### src/rtl/row_product_feeder_pkg.sv
// Shared constants and slot-index type for the row product feeder and the row adder.
package row_product_feeder_pkg;

   localparam int N_TAPS = 28;
   localparam int PIX_W  = 10;
   localparam int WGT_W  = 19;
   localparam int PROD_W = 26;
   localparam int ROW_W  = N_TAPS * PROD_W;

   typedef logic [4:0] slot_idx_t;

   localparam slot_idx_t LAST_SLOT = 5'd27;

   // Successor slot index, wrapping from the last tap back to tap 0.
   function automatic slot_idx_t next_slot(input slot_idx_t idx);
      return (idx == LAST_SLOT) ? '0 : idx + 5'd1;
   endfunction

endpackage

### src/rtl/row_product_feeder_tap_multiplier.sv
// Registered signed-weight x unsigned-pixel multiply, truncated to the product slot width.
module tap_multiplier
   import row_product_feeder_pkg::*;
(
   input  logic              clk,
   input  logic              rst,
   input  logic [PIX_W-1:0]  pix,
   input  logic [WGT_W-1:0]  wgt,
   output logic [PROD_W-1:0] prod
);

   logic [PROD_W-1:0] wgt_ext;
   logic [PROD_W-1:0] pix_ext;
   logic [PROD_W-1:0] prod_next;

   // Only the low PROD_W bits are kept, so extending both operands to PROD_W
   // and multiplying at that width gives the exact two's-complement truncation.
   assign wgt_ext   = {{(PROD_W-WGT_W){wgt[WGT_W-1]}}, wgt};
   assign pix_ext   = {{(PROD_W-PIX_W){1'b0}}, pix};
   assign prod_next = wgt_ext * pix_ext;

   always_ff @(posedge clk) begin
      if (rst) begin
         prod <= '0;
      end else begin
         prod <= prod_next;
      end
   end

endmodule

### src/rtl/row_product_feeder.sv
// Serial pixel/weight pairs in, one packed 28-product row out per completed row,
// double-buffered so the adder sees a stable row while the next one loads.
module row_product_feeder
   import row_product_feeder_pkg::*;
(
   input  logic             clk,
   input  logic             GlobalReset,
   input  logic             In_Valid,
   input  logic             In_First,
   input  logic [PIX_W-1:0] Pix_In,
   input  logic [WGT_W-1:0] Wgt_In,
   output logic [ROW_W-1:0] Result_28,
   output logic             Out_Valid,
   output logic             Busy,
   output logic [7:0]       Row_Count
);

   slot_idx_t         tap_cnt;
   slot_idx_t         accept_idx;
   slot_idx_t         s1_idx;
   slot_idx_t         s2_idx;
   logic              s1_valid;
   logic              s2_valid;
   logic [PIX_W-1:0]  s1_pix;
   logic [WGT_W-1:0]  s1_wgt;
   logic [PROD_W-1:0] prod;
   logic [PROD_W-1:0] work [N_TAPS];
   logic [ROW_W-1:0]  out_buf;
   logic [ROW_W-1:0]  done_row;

   // In_First restarts the row regardless of where the counter is.
   assign accept_idx = In_First ? '0 : tap_cnt;

   always_ff @(posedge clk) begin
      if (GlobalReset) begin
         tap_cnt  <= '0;
         s1_valid <= 1'b0;
         s1_idx   <= '0;
         s1_pix   <= '0;
         s1_wgt   <= '0;
      end else begin
         s1_valid <= In_Valid;
         if (In_Valid) begin
            s1_idx  <= accept_idx;
            s1_pix  <= Pix_In;
            s1_wgt  <= Wgt_In;
            tap_cnt <= next_slot(accept_idx);
         end
      end
   end

   tap_multiplier u_tap_multiplier (
      .clk  (clk),
      .rst  (GlobalReset),
      .pix  (s1_pix),
      .wgt  (s1_wgt),
      .prod (prod)
   );

   always_ff @(posedge clk) begin
      if (GlobalReset) begin
         s2_valid <= 1'b0;
         s2_idx   <= '0;
      end else begin
         s2_valid <= s1_valid;
         s2_idx   <= s1_idx;
      end
   end

   // Completed row: working slots 0..26 plus the product landing in slot 27 this cycle.
   always_comb begin
      done_row = '0;
      for (int k = 0; k < N_TAPS; k++) begin
         done_row[(N_TAPS-1-k)*PROD_W +: PROD_W] = (k == N_TAPS-1) ? prod : work[k];
      end
   end

   always_ff @(posedge clk) begin
      if (GlobalReset) begin
         for (int k = 0; k < N_TAPS; k++) begin
            work[k] <= '0;
         end
         out_buf   <= '0;
         Out_Valid <= 1'b0;
         Row_Count <= '0;
      end else begin
         Out_Valid <= 1'b0;
         if (s2_valid) begin
            work[s2_idx] <= prod;
            if (s2_idx == LAST_SLOT) begin
               out_buf   <= done_row;
               Out_Valid <= 1'b1;
               Row_Count <= Row_Count + 8'd1;
            end
         end
      end
   end

   assign Result_28 = out_buf;
   assign Busy      = (tap_cnt != '0) | s1_valid | s2_valid;

endmodule

### config.mk
export PLATFORM = ihp-sg13g2
export DESIGN_NAME = row_product_feeder
export DESIGN_NICKNAME = d
export VERILOG_FILES = /design/src/rtl/row_product_feeder_pkg.sv /design/src/rtl/row_product_feeder_tap_multiplier.sv /design/src/rtl/row_product_feeder.sv
export SDC_FILE = /design/constraint.sdc
export NUM_CORES = 2
export LEC_CHECK = 0
export BUFFER_PORTS_ARGS = -buffer_cell sg13g2_buf_2
export CAP_MARGIN = 20
export CORE_MARGIN = 30
export CORE_UTILIZATION = 55
export CTS_CLUSTER_DIAMETER = 200
export CTS_CLUSTER_SIZE = 8
export DETAILED_ROUTE_END_ITERATION = 16
export HOLD_SLACK_MARGIN = 0.06
export PLACE_DENSITY = 0.81
export SLEW_MARGIN = 20
export SYNTH_ARGS = -nofsm -noshare
export SYNTH_HDL_FRONTEND = slang
export SYNTH_SLANG_ARGS = --single-unit
export TNS_END_PERCENT = 1
### constraint.sdc
create_clock -name clk -period 5.62 [get_ports clk]
set_input_delay 0.281 -clock clk [delete_from_list [all_inputs] [get_ports clk]]
set_output_delay 0.281 -clock clk [all_outputs]
set_load 0.005 [all_outputs]
### ihp-sg13g2_excerpts/config.mk
# Some lines of ihp-sg13g2/config.mk
# A value set with ?= is a default, which the design's own settings replace.
export DONT_USE_CELLS += \
sg13g2_lgcp_1 \
sg13g2_sighold \
sg13g2_slgcp_1 \
sg13g2_dfrbp_2
export MIN_ROUTING_LAYER    ?= Metal2
export MAX_ROUTING_LAYER    ?= Metal5
### ihp-sg13g2_excerpts/tech.lef
# Some lines of ihp-sg13g2/lef/sg13g2_tech.lef
LAYER Metal1
  TYPE ROUTING ;
  DIRECTION HORIZONTAL ;
  PITCH 0.42 ;
  WIDTH 0.16 ;
END Metal1
LAYER Metal2
  TYPE ROUTING ;
  DIRECTION VERTICAL ;
  PITCH 0.48 ;
  WIDTH 0.20 ;
END Metal2
LAYER Metal3
  TYPE ROUTING ;
  DIRECTION HORIZONTAL ;
  PITCH 0.42 ;
  WIDTH 0.20 ;
END Metal3
LAYER Metal4
  TYPE ROUTING ;
  DIRECTION VERTICAL ;
  PITCH 0.48 ;
  WIDTH 0.20 ;
END Metal4
LAYER Metal5
  TYPE ROUTING ;
  DIRECTION HORIZONTAL ;
  PITCH 0.42 ;
  WIDTH 0.20 ;
END Metal5
# Some lines of ihp-sg13g2/lef/sg13g2_stdcell.lef
SITE CoreSite
  CLASS CORE ;
  SIZE 0.48 BY 3.78 ;
END CoreSite
### ihp-sg13g2_excerpts/setRC.tcl
# Some lines of ihp-sg13g2/setRC.tcl
# Resistance in kohm and capacitance in pF, per um of wire. Final timing uses extracted values instead.
set_layer_rc -layer Metal2 -resistance 2.53519E-03 -capacitance 1.69121E-04
set_layer_rc -layer Metal3 -resistance 1.54329E-03 -capacitance 1.82832E-04
set_layer_rc -layer Metal4 -resistance 6.31424E-04 -capacitance 1.66454E-04
set_layer_rc -layer Metal5 -resistance 6.84051E-04 -capacitance 8.57431E-05
set_wire_rc -signal -resistance 2.07259E-03 -capacitance 1.73072E-04
set_wire_rc -clock -resistance 2.48603E-03 -capacitance 1.44812E-04
### ihp-sg13g2_excerpts/cells.lib
/* Parts of the Liberty data used for synthesis and timing (excerpt, values as in the source). It
   holds, for a selection of cell families, the type with the most total area after synthesis. It
   also covers part of the worst setup path after layout. Some of that path's arcs have their delay
   table, with only the index points near the path's slews and loads. Of an arc's conditions, only
   those that set its delay on the path are kept. Further tables are examples, with their first few
   index points only. Other cells, attributes and tables are omitted. */
/* ihp-sg13g2/lib/sg13g2_stdcell_typ_1p20V_25C.lib */
library (sg13g2_stdcell_typ_1p20V_25C) {
  delay_model : table_lookup;
  capacitive_load_unit (1,pf);
  leakage_power_unit : "1pW";
  time_unit : "1ns";
  voltage_unit : "1V";
  nom_temperature : 25;
  nom_voltage : 1.2;
  operating_conditions (sg13g2_stdcell_typ_1p20V_25C) {
    process : 1;
    temperature : 25;
    voltage : 1.2;
  }
  power_lut_template (POWER_7x7ds1) {
    variable_1 : input_transition_time;
    variable_2 : total_output_net_capacitance;
  }
  lu_table_template (TIMING_DELAY_7x7ds1) {
    variable_1 : input_net_transition;
    variable_2 : total_output_net_capacitance;
  }
  power_lut_template (passive_POWER_7x1ds1) {
    variable_1 : input_transition_time;
  }
  cell (sg13g2_a21oi_1) {
    area : 9.072;
    cell_leakage_power : 114.477;
    pin (Y) {
      direction : "output";
      function : "!((A1*A2)+B1)";
      max_capacitance : 0.3;
    }
    pin (A1) {
      direction : "input";
      capacitance : 0.00301392;
    }
    pin (A2) {
      direction : "input";
      capacitance : 0.00304949;
    }
    pin (B1) {
      direction : "input";
      capacitance : 0.00287829;
    }
  }
  cell (sg13g2_a221oi_1) {
    area : 14.5152;
    pin (Y) {
      direction : "output";
      function : "!((A1*A2)+(B1*B2)+C1)";
      max_capacitance : 0.3;
      timing () {
        related_pin : "A1";
        timing_sense : negative_unate;
        timing_type : combinational;
        when : "(A2 * !B1 * !B2 * !C1)";
        cell_fall (TIMING_DELAY_7x7ds1) {
          index_1 ("0.174, 0.3294, 0.6408");
          index_2 ("0.001, 0.0234, 0.039");
          values ( \
            "0.111719, 0.232021, 0.300224", \
            "0.147314, 0.294523, 0.372509", \
            "0.197578, 0.389442, 0.485829" \
          );
        }
      }
    }
    pin (A1) {
      direction : "input";
      capacitance : 0.00296655;
    }
    pin (A2) {
      direction : "input";
      capacitance : 0.00300247;
    }
    pin (B1) {
      direction : "input";
      capacitance : 0.00292453;
    }
    pin (B2) {
      direction : "input";
      capacitance : 0.00302059;
    }
    pin (C1) {
      direction : "input";
      capacitance : 0.0028559;
    }
  }
  cell (sg13g2_and3_1) {
    area : 12.7008;
    pin (X) {
      direction : "output";
      function : "(A*B*C)";
      max_capacitance : 0.3;
      timing () {
        related_pin : "C";
        timing_sense : positive_unate;
        timing_type : combinational;
        cell_rise (TIMING_DELAY_7x7ds1) {
          index_1 ("0.0186, 0.0966");
          index_2 ("0.001, 0.0234, 0.039");
          values ( \
            "0.102966, 0.178324, 0.22243", \
            "0.132, 0.208011, 0.252019" \
          );
        }
      }
    }
    pin (A) {
      direction : "input";
      capacitance : 0.00253572;
    }
    pin (B) {
      direction : "input";
      capacitance : 0.00251441;
    }
    pin (C) {
      direction : "input";
      capacitance : 0.00252248;
    }
  }
  cell (sg13g2_dfrbpq_1) {
    area : 48.9888;
    cell_leakage_power : 510.516;
    pin (Q) {
      direction : "output";
      function : "IQ";
      max_capacitance : 0.3;
    }
    pin (CLK) {
      direction : "input";
      capacitance : 0.00276968;
      internal_power () {
        rise_power (passive_POWER_7x1ds1) {
          index_1 ("0.0186, 0.0966, 0.174");
          values ( \
            "0.0110468, 0.0106605, 0.0106869" \
          );
        }
      }
    }
    pin (D) {
      direction : "input";
      capacitance : 0.00141962;
    }
    pin (RESET_B) {
      direction : "input";
      capacitance : 0.00508666;
    }
    ff (IQ,IQN) {
      clear : "RESET_B'";
      clocked_on : "CLK";
      next_state : "D";
    }
  }
  cell (sg13g2_nand2_1) {
    area : 7.2576;
    cell_leakage_power : 81.2456;
    pin (Y) {
      direction : "output";
      function : "!(A*B)";
      max_capacitance : 0.3;
      timing () {
        related_pin : "B";
        timing_sense : negative_unate;
        timing_type : combinational;
        cell_fall (TIMING_DELAY_7x7ds1) {
          index_1 ("0.0966, 0.174");
          index_2 ("0.001, 0.0234, 0.039");
          values ( \
            "0.0596944, 0.16506, 0.229528", \
            "0.0739712, 0.196359, 0.264002" \
          );
        }
      }
      internal_power () {
        related_pin : "B";
        rise_power (POWER_7x7ds1) {
          index_1 ("0.0186, 0.0966");
          index_2 ("0.001, 0.0234");
          values ( \
            "0.00191815, 0.00206323", \
            "0.00176814, 0.00192937" \
          );
        }
      }
    }
    pin (A) {
      direction : "input";
      capacitance : 0.00288593;
    }
    pin (B) {
      direction : "input";
      capacitance : 0.00297812;
    }
  }
  cell (sg13g2_nor3_1) {
    area : 9.072;
    pin (Y) {
      direction : "output";
      function : "!(A+B+C)";
      max_capacitance : 0.3;
      timing () {
        related_pin : "A";
        timing_sense : negative_unate;
        timing_type : combinational;
        cell_rise (TIMING_DELAY_7x7ds1) {
          index_1 ("0.0186, 0.0966, 0.174");
          index_2 ("0.001, 0.0234, 0.039");
          values ( \
            "0.0767666, 0.275602, 0.412142", \
            "0.10234, 0.302984, 0.439952", \
            "0.117871, 0.324683, 0.461865" \
          );
        }
      }
    }
    pin (A) {
      direction : "input";
      capacitance : 0.00301098;
    }
    pin (B) {
      direction : "input";
      capacitance : 0.00302226;
    }
    pin (C) {
      direction : "input";
      capacitance : 0.00289876;
    }
  }
  cell (sg13g2_o21ai_1) {
    area : 9.072;
    cell_leakage_power : 126.64;
    pin (Y) {
      direction : "output";
      function : "!((A1+A2)*B1)";
      max_capacitance : 0.3;
      timing () {
        related_pin : "A1";
        timing_sense : negative_unate;
        timing_type : combinational;
        cell_rise (TIMING_DELAY_7x7ds1) {
          index_1 ("0.0186, 0.0966, 0.174");
          index_2 ("0.0234, 0.039");
          values ( \
            "0.223627, 0.330984", \
            "0.256032, 0.363672", \
            "0.283765, 0.391799" \
          );
        }
      }
    }
    pin (A1) {
      direction : "input";
      capacitance : 0.00337155;
    }
    pin (A2) {
      direction : "input";
      capacitance : 0.0033406;
    }
    pin (B1) {
      direction : "input";
      capacitance : 0.00320963;
    }
  }
  cell (sg13g2_xor2_1) {
    area : 14.5152;
    pin (X) {
      direction : "output";
      function : "(A^B)";
      max_capacitance : 0.3;
      timing () {
        related_pin : "B";
        timing_sense : positive_unate;
        timing_type : combinational;
        when : "!A";
        cell_fall (TIMING_DELAY_7x7ds1) {
          index_1 ("0.0186, 0.0966");
          index_2 ("0.001, 0.0234, 0.039");
          values ( \
            "0.0809645, 0.141876, 0.177067", \
            "0.112178, 0.174534, 0.210026" \
          );
        }
      }
    }
    pin (A) {
      direction : "input";
      capacitance : 0.00574527;
    }
    pin (B) {
      direction : "input";
      capacitance : 0.00513561;
    }
  }
}
* Word-level counts from Yosys, hierarchy flattened
Memory sizes are Yosys's and may differ from the RTL's. A register that Yosys moved wholly into a read port is not among the register bits. Index checks and enable logic that the tools add are counted.
Word-level totals: memories kept 1, input port bits 33, latch bits 0, ROM bits 0, logic and storage cells 35, output and inout bits 738, register bits 809, memory bits (writable) 728
Memories:
- work | words 28, width 26, read ports 27, clocked after memory_dff 27, write ports 28, RTL line row_product_feeder.sv:27 | logic [PROD_W-1:0] work [N_TAPS];
Operators by class: magnitude comparators 0, divide/modulo/power cells 0, $add $sub $neg 2, multiplexer cells 11, equality and inequality tests 2, multipliers 1, shift-type cells 0, bitwise gates (word level) 3, reduce and logical (&&, ||, !) cells 4
Operator list (number):
- $mul A19 B11 Y26 | 1
- $mux W26 | 1
- $reduce_or A26 Y1 | 1
- $mux W5 | 3
- $eq A5 B5 Y1 const B | 2
- $add A8 B1 Y8 const B | 1
- $mux W1 | 7
- $add A5 B1 Y5 const B | 1
- $reduce_bool A5 Y1 | 1
- $or A1 B1 Y1 | 2
- $reduce_and A2 Y1 | 1
- $reduce_or A2 Y1 | 1
- $not A1 Y1 | 1

* Logic depth before layout (Yosys ltp)
word-level depth 5, gate-level depth with buffers 27

* Hierarchy
From an unflattened synthesis, not the netlist that was laid out.
Second synthesis, totals: cells, all modules 7959, area, all modules 144427.9 um^2
By module, submodules not included:
- row_product_feeder | instances 1, area an instance 127347.3 um^2, cells each 6379, sequential area each 72748.4 um^2
- tap_multiplier | instances 1, area an instance 17080.6 um^2, cells each 1580, sequential area each 1273.7 um^2

* Worst setup path before layout
No wires, ideal clock.
path type register to register, from register s1_pix[6], to register u_tap_multiplier.prod[25], data required time 5.502 ns, path buffers 2, slack 2.370 ns, arrival 3.132 ns, cell stages (with the launch flop) 23, library setup time 0.118 ns, cells stage by stage dfrbpq_1 > buf_8 > buf_16 > nand2_1 > xor2_1 > xnor2_1 > o21ai_1 > xor2_1 > mux2_1 > a21o_1 > mux2_1 > and3_2 > xnor2_1 > xnor2_1 > nor4_2 > a221oi_1 > or4_2 > nand4_1 > and2_2 > o21ai_1 > a221oi_1 > or3_1 > and3_1
Between the ends: longest elaborated chain between the ends 1
RTL lines:
- from (decl) | RTL line row_product_feeder.sv:24 | logic [PIX_W-1:0] s1_pix;
- from (signal assigned) | RTL line row_product_feeder.sv:45 | s1_pix <= Pix_In;
- $mul A19 B11 Y26 | RTL line row_product_feeder_tap_multiplier.sv:20 | assign prod_next = wgt_ext * pix_ext;
- to (signal assigned) | RTL line row_product_feeder_tap_multiplier.sv:26 | prod <= prod_next;
- to (decl) | RTL line row_product_feeder_tap_multiplier.sv:9 | output logic [PROD_W-1:0] prod
No other way between the ends. A chain may end at the register's enable or synchronous reset.

* Worst setup path in the final report
from register s1_pix[5], to register u_tap_multiplier.prod[25]
Same word-level chain as after synthesis.

* Use of the excerpt's cells after synthesis
Instances and area:
- dfrbpq_1 | number 1511, area of all instances 74022.1 um^2
- nand2_1 | number 3219, area of all instances 23362.2 um^2
- a21oi_1 | number 876, area of all instances 7947.1 um^2
- o21ai_1 | number 861, area of all instances 7811.0 um^2
- xor2_1 | number 75, area of all instances 1088.6 um^2
- a221oi_1 | number 22, area of all instances 319.3 um^2
- nor3_1 | number 26, area of all instances 235.9 um^2
- and3_1 | number 10, area of all instances 127.0 um^2
- types not in the excerpt (29) | number 1616, area of all instances 15349.9 um^2
- total | number 8216, area of all instances 130263.1 um^2

* Slew, load and delay along the final worst setup path
Loads are pin plus wire capacitance. Wire resistance can move a delay away from a plain table lookup.
Launch: path type register to register, clock arrival at the launching flip-flop 0.4184 ns
Arc by arc:
- dfrbpq_1 | arc CLK to Q, edges rise to rise, input wire delay 0.0000 ns, input slew 0.0262 ns, fanout 7, output load 0.0317 pF, arc delay 0.2482 ns, arrival at the output 0.6666 ns
- buf_1 | arc A to X, edges rise to rise, input wire delay 0.0002 ns, input slew 0.1339 ns, fanout 6, output load 0.0252 pF, arc delay 0.1643 ns, arrival at the output 0.8310 ns
- buf_1 | arc A to X, edges rise to rise, input wire delay 0.0005 ns, input slew 0.1092 ns, fanout 8, output load 0.0338 pF, arc delay 0.1817 ns, arrival at the output 1.0132 ns
- buf_1 | arc A to X, edges rise to rise, input wire delay 0.0005 ns, input slew 0.1437 ns, fanout 6, output load 0.0264 pF, arc delay 0.1705 ns, arrival at the output 1.1842 ns
- buf_1 | arc A to X, edges rise to rise, input wire delay 0.0004 ns, input slew 0.1141 ns, fanout 7, output load 0.0324 pF, arc delay 0.1789 ns, arrival at the output 1.3635 ns
- nand2_1 | arc B to Y, edges rise to fall, input wire delay 0.0002 ns, input slew 0.1378 ns, fanout 1, output load 0.0056 pF, arc delay 0.0907 ns, arrival at the output 1.4544 ns
- xor2_1 | arc B to X, edges fall to fall, input wire delay 0.0000 ns, input slew 0.0666 ns, fanout 1, output load 0.0056 pF, arc delay 0.1130 ns, arrival at the output 1.5673 ns
- xnor2_1 | arc B to Y, edges fall to rise, input wire delay 0.0000 ns, input slew 0.0592 ns, fanout 8, output load 0.0340 pF, arc delay 0.2601 ns, arrival at the output 1.8275 ns
- xor2_1 | arc B to X, edges rise to rise, input wire delay 0.0004 ns, input slew 0.3006 ns, fanout 1, output load 0.0069 pF, arc delay 0.1877 ns, arrival at the output 2.0156 ns
- xnor2_1 | arc B to Y, edges rise to fall, input wire delay 0.0001 ns, input slew 0.1010 ns, fanout 2, output load 0.0127 pF, arc delay 0.1241 ns, arrival at the output 2.1398 ns
- a221oi_1 | arc A1 to Y, edges fall to rise, input wire delay 0.0001 ns, input slew 0.1038 ns, fanout 3, output load 0.0145 pF, arc delay 0.2596 ns, arrival at the output 2.3995 ns
- xor2_1 | arc A to X, edges rise to rise, input wire delay 0.0002 ns, input slew 0.2427 ns, fanout 1, output load 0.0059 pF, arc delay 0.1789 ns, arrival at the output 2.5785 ns
- xnor2_1 | arc B to Y, edges rise to rise, input wire delay 0.0000 ns, input slew 0.0942 ns, fanout 2, output load 0.0074 pF, arc delay 0.1189 ns, arrival at the output 2.6975 ns
- nor2_1 | arc A to Y, edges rise to fall, input wire delay 0.0000 ns, input slew 0.0973 ns, fanout 2, output load 0.0072 pF, arc delay 0.0715 ns, arrival at the output 2.7691 ns
- nor3_1 | arc A to Y, edges fall to rise, input wire delay 0.0000 ns, input slew 0.0460 ns, fanout 2, output load 0.0111 pF, arc delay 0.1753 ns, arrival at the output 2.9444 ns
- nor2_1 | arc A to Y, edges rise to fall, input wire delay 0.0002 ns, input slew 0.1728 ns, fanout 2, output load 0.0078 pF, arc delay 0.0943 ns, arrival at the output 3.0389 ns
- o21ai_1 | arc A1 to Y, edges fall to rise, input wire delay 0.0000 ns, input slew 0.0614 ns, fanout 5, output load 0.0356 pF, arc delay 0.3247 ns, arrival at the output 3.3637 ns
- a221oi_1 | arc A1 to Y, edges rise to fall, input wire delay 0.0014 ns, input slew 0.3719 ns, fanout 3, output load 0.0112 pF, arc delay 0.2238 ns, arrival at the output 3.5889 ns
- or4_2 | arc B to X, edges fall to fall, input wire delay 0.0001 ns, input slew 0.1681 ns, fanout 2, output load 0.0095 pF, arc delay 0.2921 ns, arrival at the output 3.8811 ns
- nand4_1 | arc B to Y, edges fall to rise, input wire delay 0.0001 ns, input slew 0.0622 ns, fanout 3, output load 0.0191 pF, arc delay 0.1051 ns, arrival at the output 3.9862 ns
- and2_2 | arc B to X, edges rise to rise, input wire delay 0.0005 ns, input slew 0.1042 ns, fanout 2, output load 0.0139 pF, arc delay 0.1445 ns, arrival at the output 4.1312 ns
- o21ai_1 | arc A2 to Y, edges rise to fall, input wire delay 0.0001 ns, input slew 0.0467 ns, fanout 3, output load 0.0146 pF, arc delay 0.1073 ns, arrival at the output 4.2387 ns
- a221oi_1 | arc A1 to Y, edges fall to rise, input wire delay 0.0001 ns, input slew 0.1028 ns, fanout 2, output load 0.0082 pF, arc delay 0.2022 ns, arrival at the output 4.4410 ns
- or3_1 | arc B to X, edges rise to rise, input wire delay 0.0000 ns, input slew 0.1753 ns, fanout 1, output load 0.0043 pF, arc delay 0.1370 ns, arrival at the output 4.5780 ns
- and3_1 | arc C to X, edges rise to rise, input wire delay 0.0000 ns, input slew 0.0333 ns, fanout 1, output load 0.0026 pF, arc delay 0.1137 ns, arrival at the output 4.6917 ns
At the end point: arrival 4.6917 ns, data required time 5.9211 ns, slack 1.2294 ns

==> flow_summary.ini <==
[timing]
worstMarginPinSlew_ns = 0.952
rsz0062_at_grt = no
skew_ns = 0.0542
hold_viol_final = 0
slew_headroom_pct = 62.0
drv_slew = 0
post-route-period-util_pct = 78.1
layout_min_cycle_time_ns = 4.39
setup_ws_ns = 1.23
drv_fanout = 2
fmax_ghz = 0.228
whs_ns = 0.224
setup-tns-final_ns = 0
setup_viol_count_final = 0

[synthesis]
synth_top_flop_cell = dfrbpq_1
synth.distinct_cells = 37
ys_ff_latch = 1511
synth.cell_area_um2 = 130000
seq_area_frac_synth_pct = 56.8
syn_inst = 8216
avgSynthCellArea_um2 = 15.9
synth_warnings = 2

[clock_tree]
hold_buffers = 31
cts_root_buffer = buf_16
path_clk_slew_ns = 0.03
cts_tree = done
cts.sinks = 1511
clk_latency_ns = 0.47
htree_levels = 5
cts_resized = 0
numCtsBuffers = 238
ctsLongestPathBuffers = 4
cts_setup_buffers = 0

[floorplanning]
die_h_um = 547
core_area_um2 = 235000
dieArea_um2 = 299000
dieWidth_um = 547
rows = 128
n_tap_cell = 0
io_pins = 771
initial_core_util_pct = 55.4

[setup_path]
critPathMaxFanout = 8
crit_type = flop to flop
end_kind = flop
critical_path_required_ns = 5.92
cpMostUsedCell = buf_1
cp_top_family = simple AND/OR/NAND/NOR gates
cp-start-kind = flop
max_stage_delay_ns = 0.32
path_cells = buf_1 -> buf_1 -> buf_1 -> buf_1 -> nand2_1 -> xor2_1 -> xnor2_1 -> xor2_1 -> xnor2_1 -> a221oi_1 -> xor2_1 -> xnor2_1 -> nor2_1 -> nor3_1 -> nor2_1 -> o21ai_1 -> a221oi_1 -> or4_2 -> nand4_1 -> and2_2 -> o21ai_1 -> a221oi_1 -> or3_1 -> and3_1
crit_slowest_cell = o21ai_1
path_buf_inv = 4
worstPathArrival_ns = 4.69

[cells_and_area]
drive_gt1_share_pct = 9.38
syn2layout_area_growth_pct = 22.6
layout_common_cells = nand2_1, dfrbpq_1, tiehi
final_common_cell = nand2_1
final_area_um2 = 160000
nets = 10918

[routing]
ant_nets = 0
drt-vias-per-instance = 5.76
wl_um = 334000
drt_iter0_drc = 4036
vias = 62741
drt_first_pass_iters = 6
route.detailed.drc = 0
wl_per_cell_um = 30.6

[global_routing]
use_metal2_pct = 33.1
grt_overflow = 0
antenna_found_initial = 0
grt_pass1_vias = 61691
grt_busiest_layer = Metal2
grt_pass1_wl_um = 481000
grt_util_metal3_pct = 22.7
use_metal4_pct = 0.850
grt_max_degree = 17
grtUsageTotal_pct = 13.9

[placement]
pre_cts_ws_ns = 1.28
portBuffers = 770
place_hpwl_um = 264000
place.gp.congestion = 0.600
placed_area_um2 = 148000

[power]
p_leak_nw = 5670
powerDensity_nw_per_um2 = 156
power_mw = 25.0
vdd.ir_drop.worst_v = 0.0106

[hold_path]
hold_path.class = input port to flop

[flow_run]
max-cap-violations = 0

[outcome]
outcome = complete, but fails checks
violations = fanout limit
[worst min-delay path, delay by kind of cell]
kind / cells / cell delay (ns)
AOI/OAI and AO/OA: 1 / 0.06
buffers and inverters: 2 / 0.21
and+or+nand+nor: 1 / 0.06
[per-stage QoR]
stage,util [%],std cells
after floorplan,-,9726
after CTS,67.9,10887
after global routing,67.9,10887
after global placement,63.0,10614
final,67.9,10890
after detailed placement,63.0,10614
[layout make-up]
type	instances	area (um^2)
diodes	3	16.3
clock buffers	241	10900
clock inverters	1	5.44
fillers	10872	75500
inverters	43	234
multi-input cells	5871	49500
flip-flops and latches	1511	74000
tie cells	1511	11000
repair buffers	1709	14100
[metal layers]
layer | up-vias | share of wire, % | wire length, um
Metal1 | 31580 | - | -
Metal2 | 29011 | 49 | 163000
Metal3 | 2123 | 45 | 151000
Metal4 | 27 | 5.7 | 19000
Metal5 | - | 0.22 | 727
[power breakdown]
part / switching [mW] / internal [mW]
logic: 0.613 / 0.186
registers: 0.0625 / 14.6
clock network: 3.25 / 6.24
total: 3.93 / 21.0
[registers in the layout, summed over array words and instances (netlist names)]
| signal | flops |
|---|---|
| s2_valid | 1 |
| work | 702 |
| Out_Valid | 1 |
| Result_28 | 728 |
| Row_Count | 8 |
| s1_wgt | 19 |
| tap_cnt | 5 |
| s1_pix | 10 |
| s1_valid | 1 |
| s1_idx | 5 |
| u_tap_multiplier.prod | 26 |
| s2_idx | 5 |
[cell usage after synthesis, types with 4 or more instances]
| master | number | share of area (%) |
|---|---|---|
| a221oi_1 | 22 | 0.25 |
| nor2b_1 | 34 | 0.24 |
| buf_1 | 713 | 4.0 |
| nand4_1 | 40 | 0.33 |
| xor2_1 | 75 | 0.84 |
| nor3_1 | 26 | 0.18 |
| or2_1 | 34 | 0.24 |
| or3_1 | 5 | 0.049 |
| buf_4 | 24 | 0.27 |
| or4_1 | 4 | 0.045 |
| buf_2 | 23 | 0.16 |
| buf_8 | 26 | 0.47 |
| a22oi_1 | 47 | 0.39 |
| nand2b_1 | 39 | 0.27 |
| nand3_1 | 22 | 0.15 |
| nand2_1 | 3219 | 18 |
| dfrbpq_1 | 1511 | 57 |
| buf_16 | 4 | 0.14 |
| mux2_1 | 14 | 0.20 |
| nor2_1 | 190 | 1.1 |
| nor4_1 | 6 | 0.050 |
| and2_1 | 61 | 0.42 |
| inv_1 | 43 | 0.18 |
| and3_1 | 10 | 0.098 |
| xnor2_1 | 244 | 2.7 |
| and4_1 | 4 | 0.045 |
| o21ai_1 | 861 | 6.0 |
| nand3b_1 | 10 | 0.098 |
| a21oi_1 | 876 | 6.1 |
| a21o_1 | 22 | 0.21 |
[logic make-up after synthesis]
logic type	Yosys count	synth area share [%]
other	1	0.00557
AO/OA/AOI/OAI	1829	13.0
AND/OR/NAND/NOR	3709	21.3
XOR/XNOR	319	3.55
multiplexers	14	0.195
flip-flops	1511	56.8
buffers and inverters	833	5.19
[worst paths after layout]
kind | startpoint | endpoint | slack (ns) | cells after the start
worst max-delay path | s1_pix[5] | u_tap_multiplier.prod[25] | 1.23 | 24
worst min-delay path | In_Valid | s1_idx[4] | 0.22 | 4
worst max register to register | s1_pix[5] | u_tap_multiplier.prod[25] | 1.23 | 24
worst min register to register | s1_idx[3] | s2_idx[3] | 0.27 | 1
Note: power is estimated with default switching activity, not from simulation.
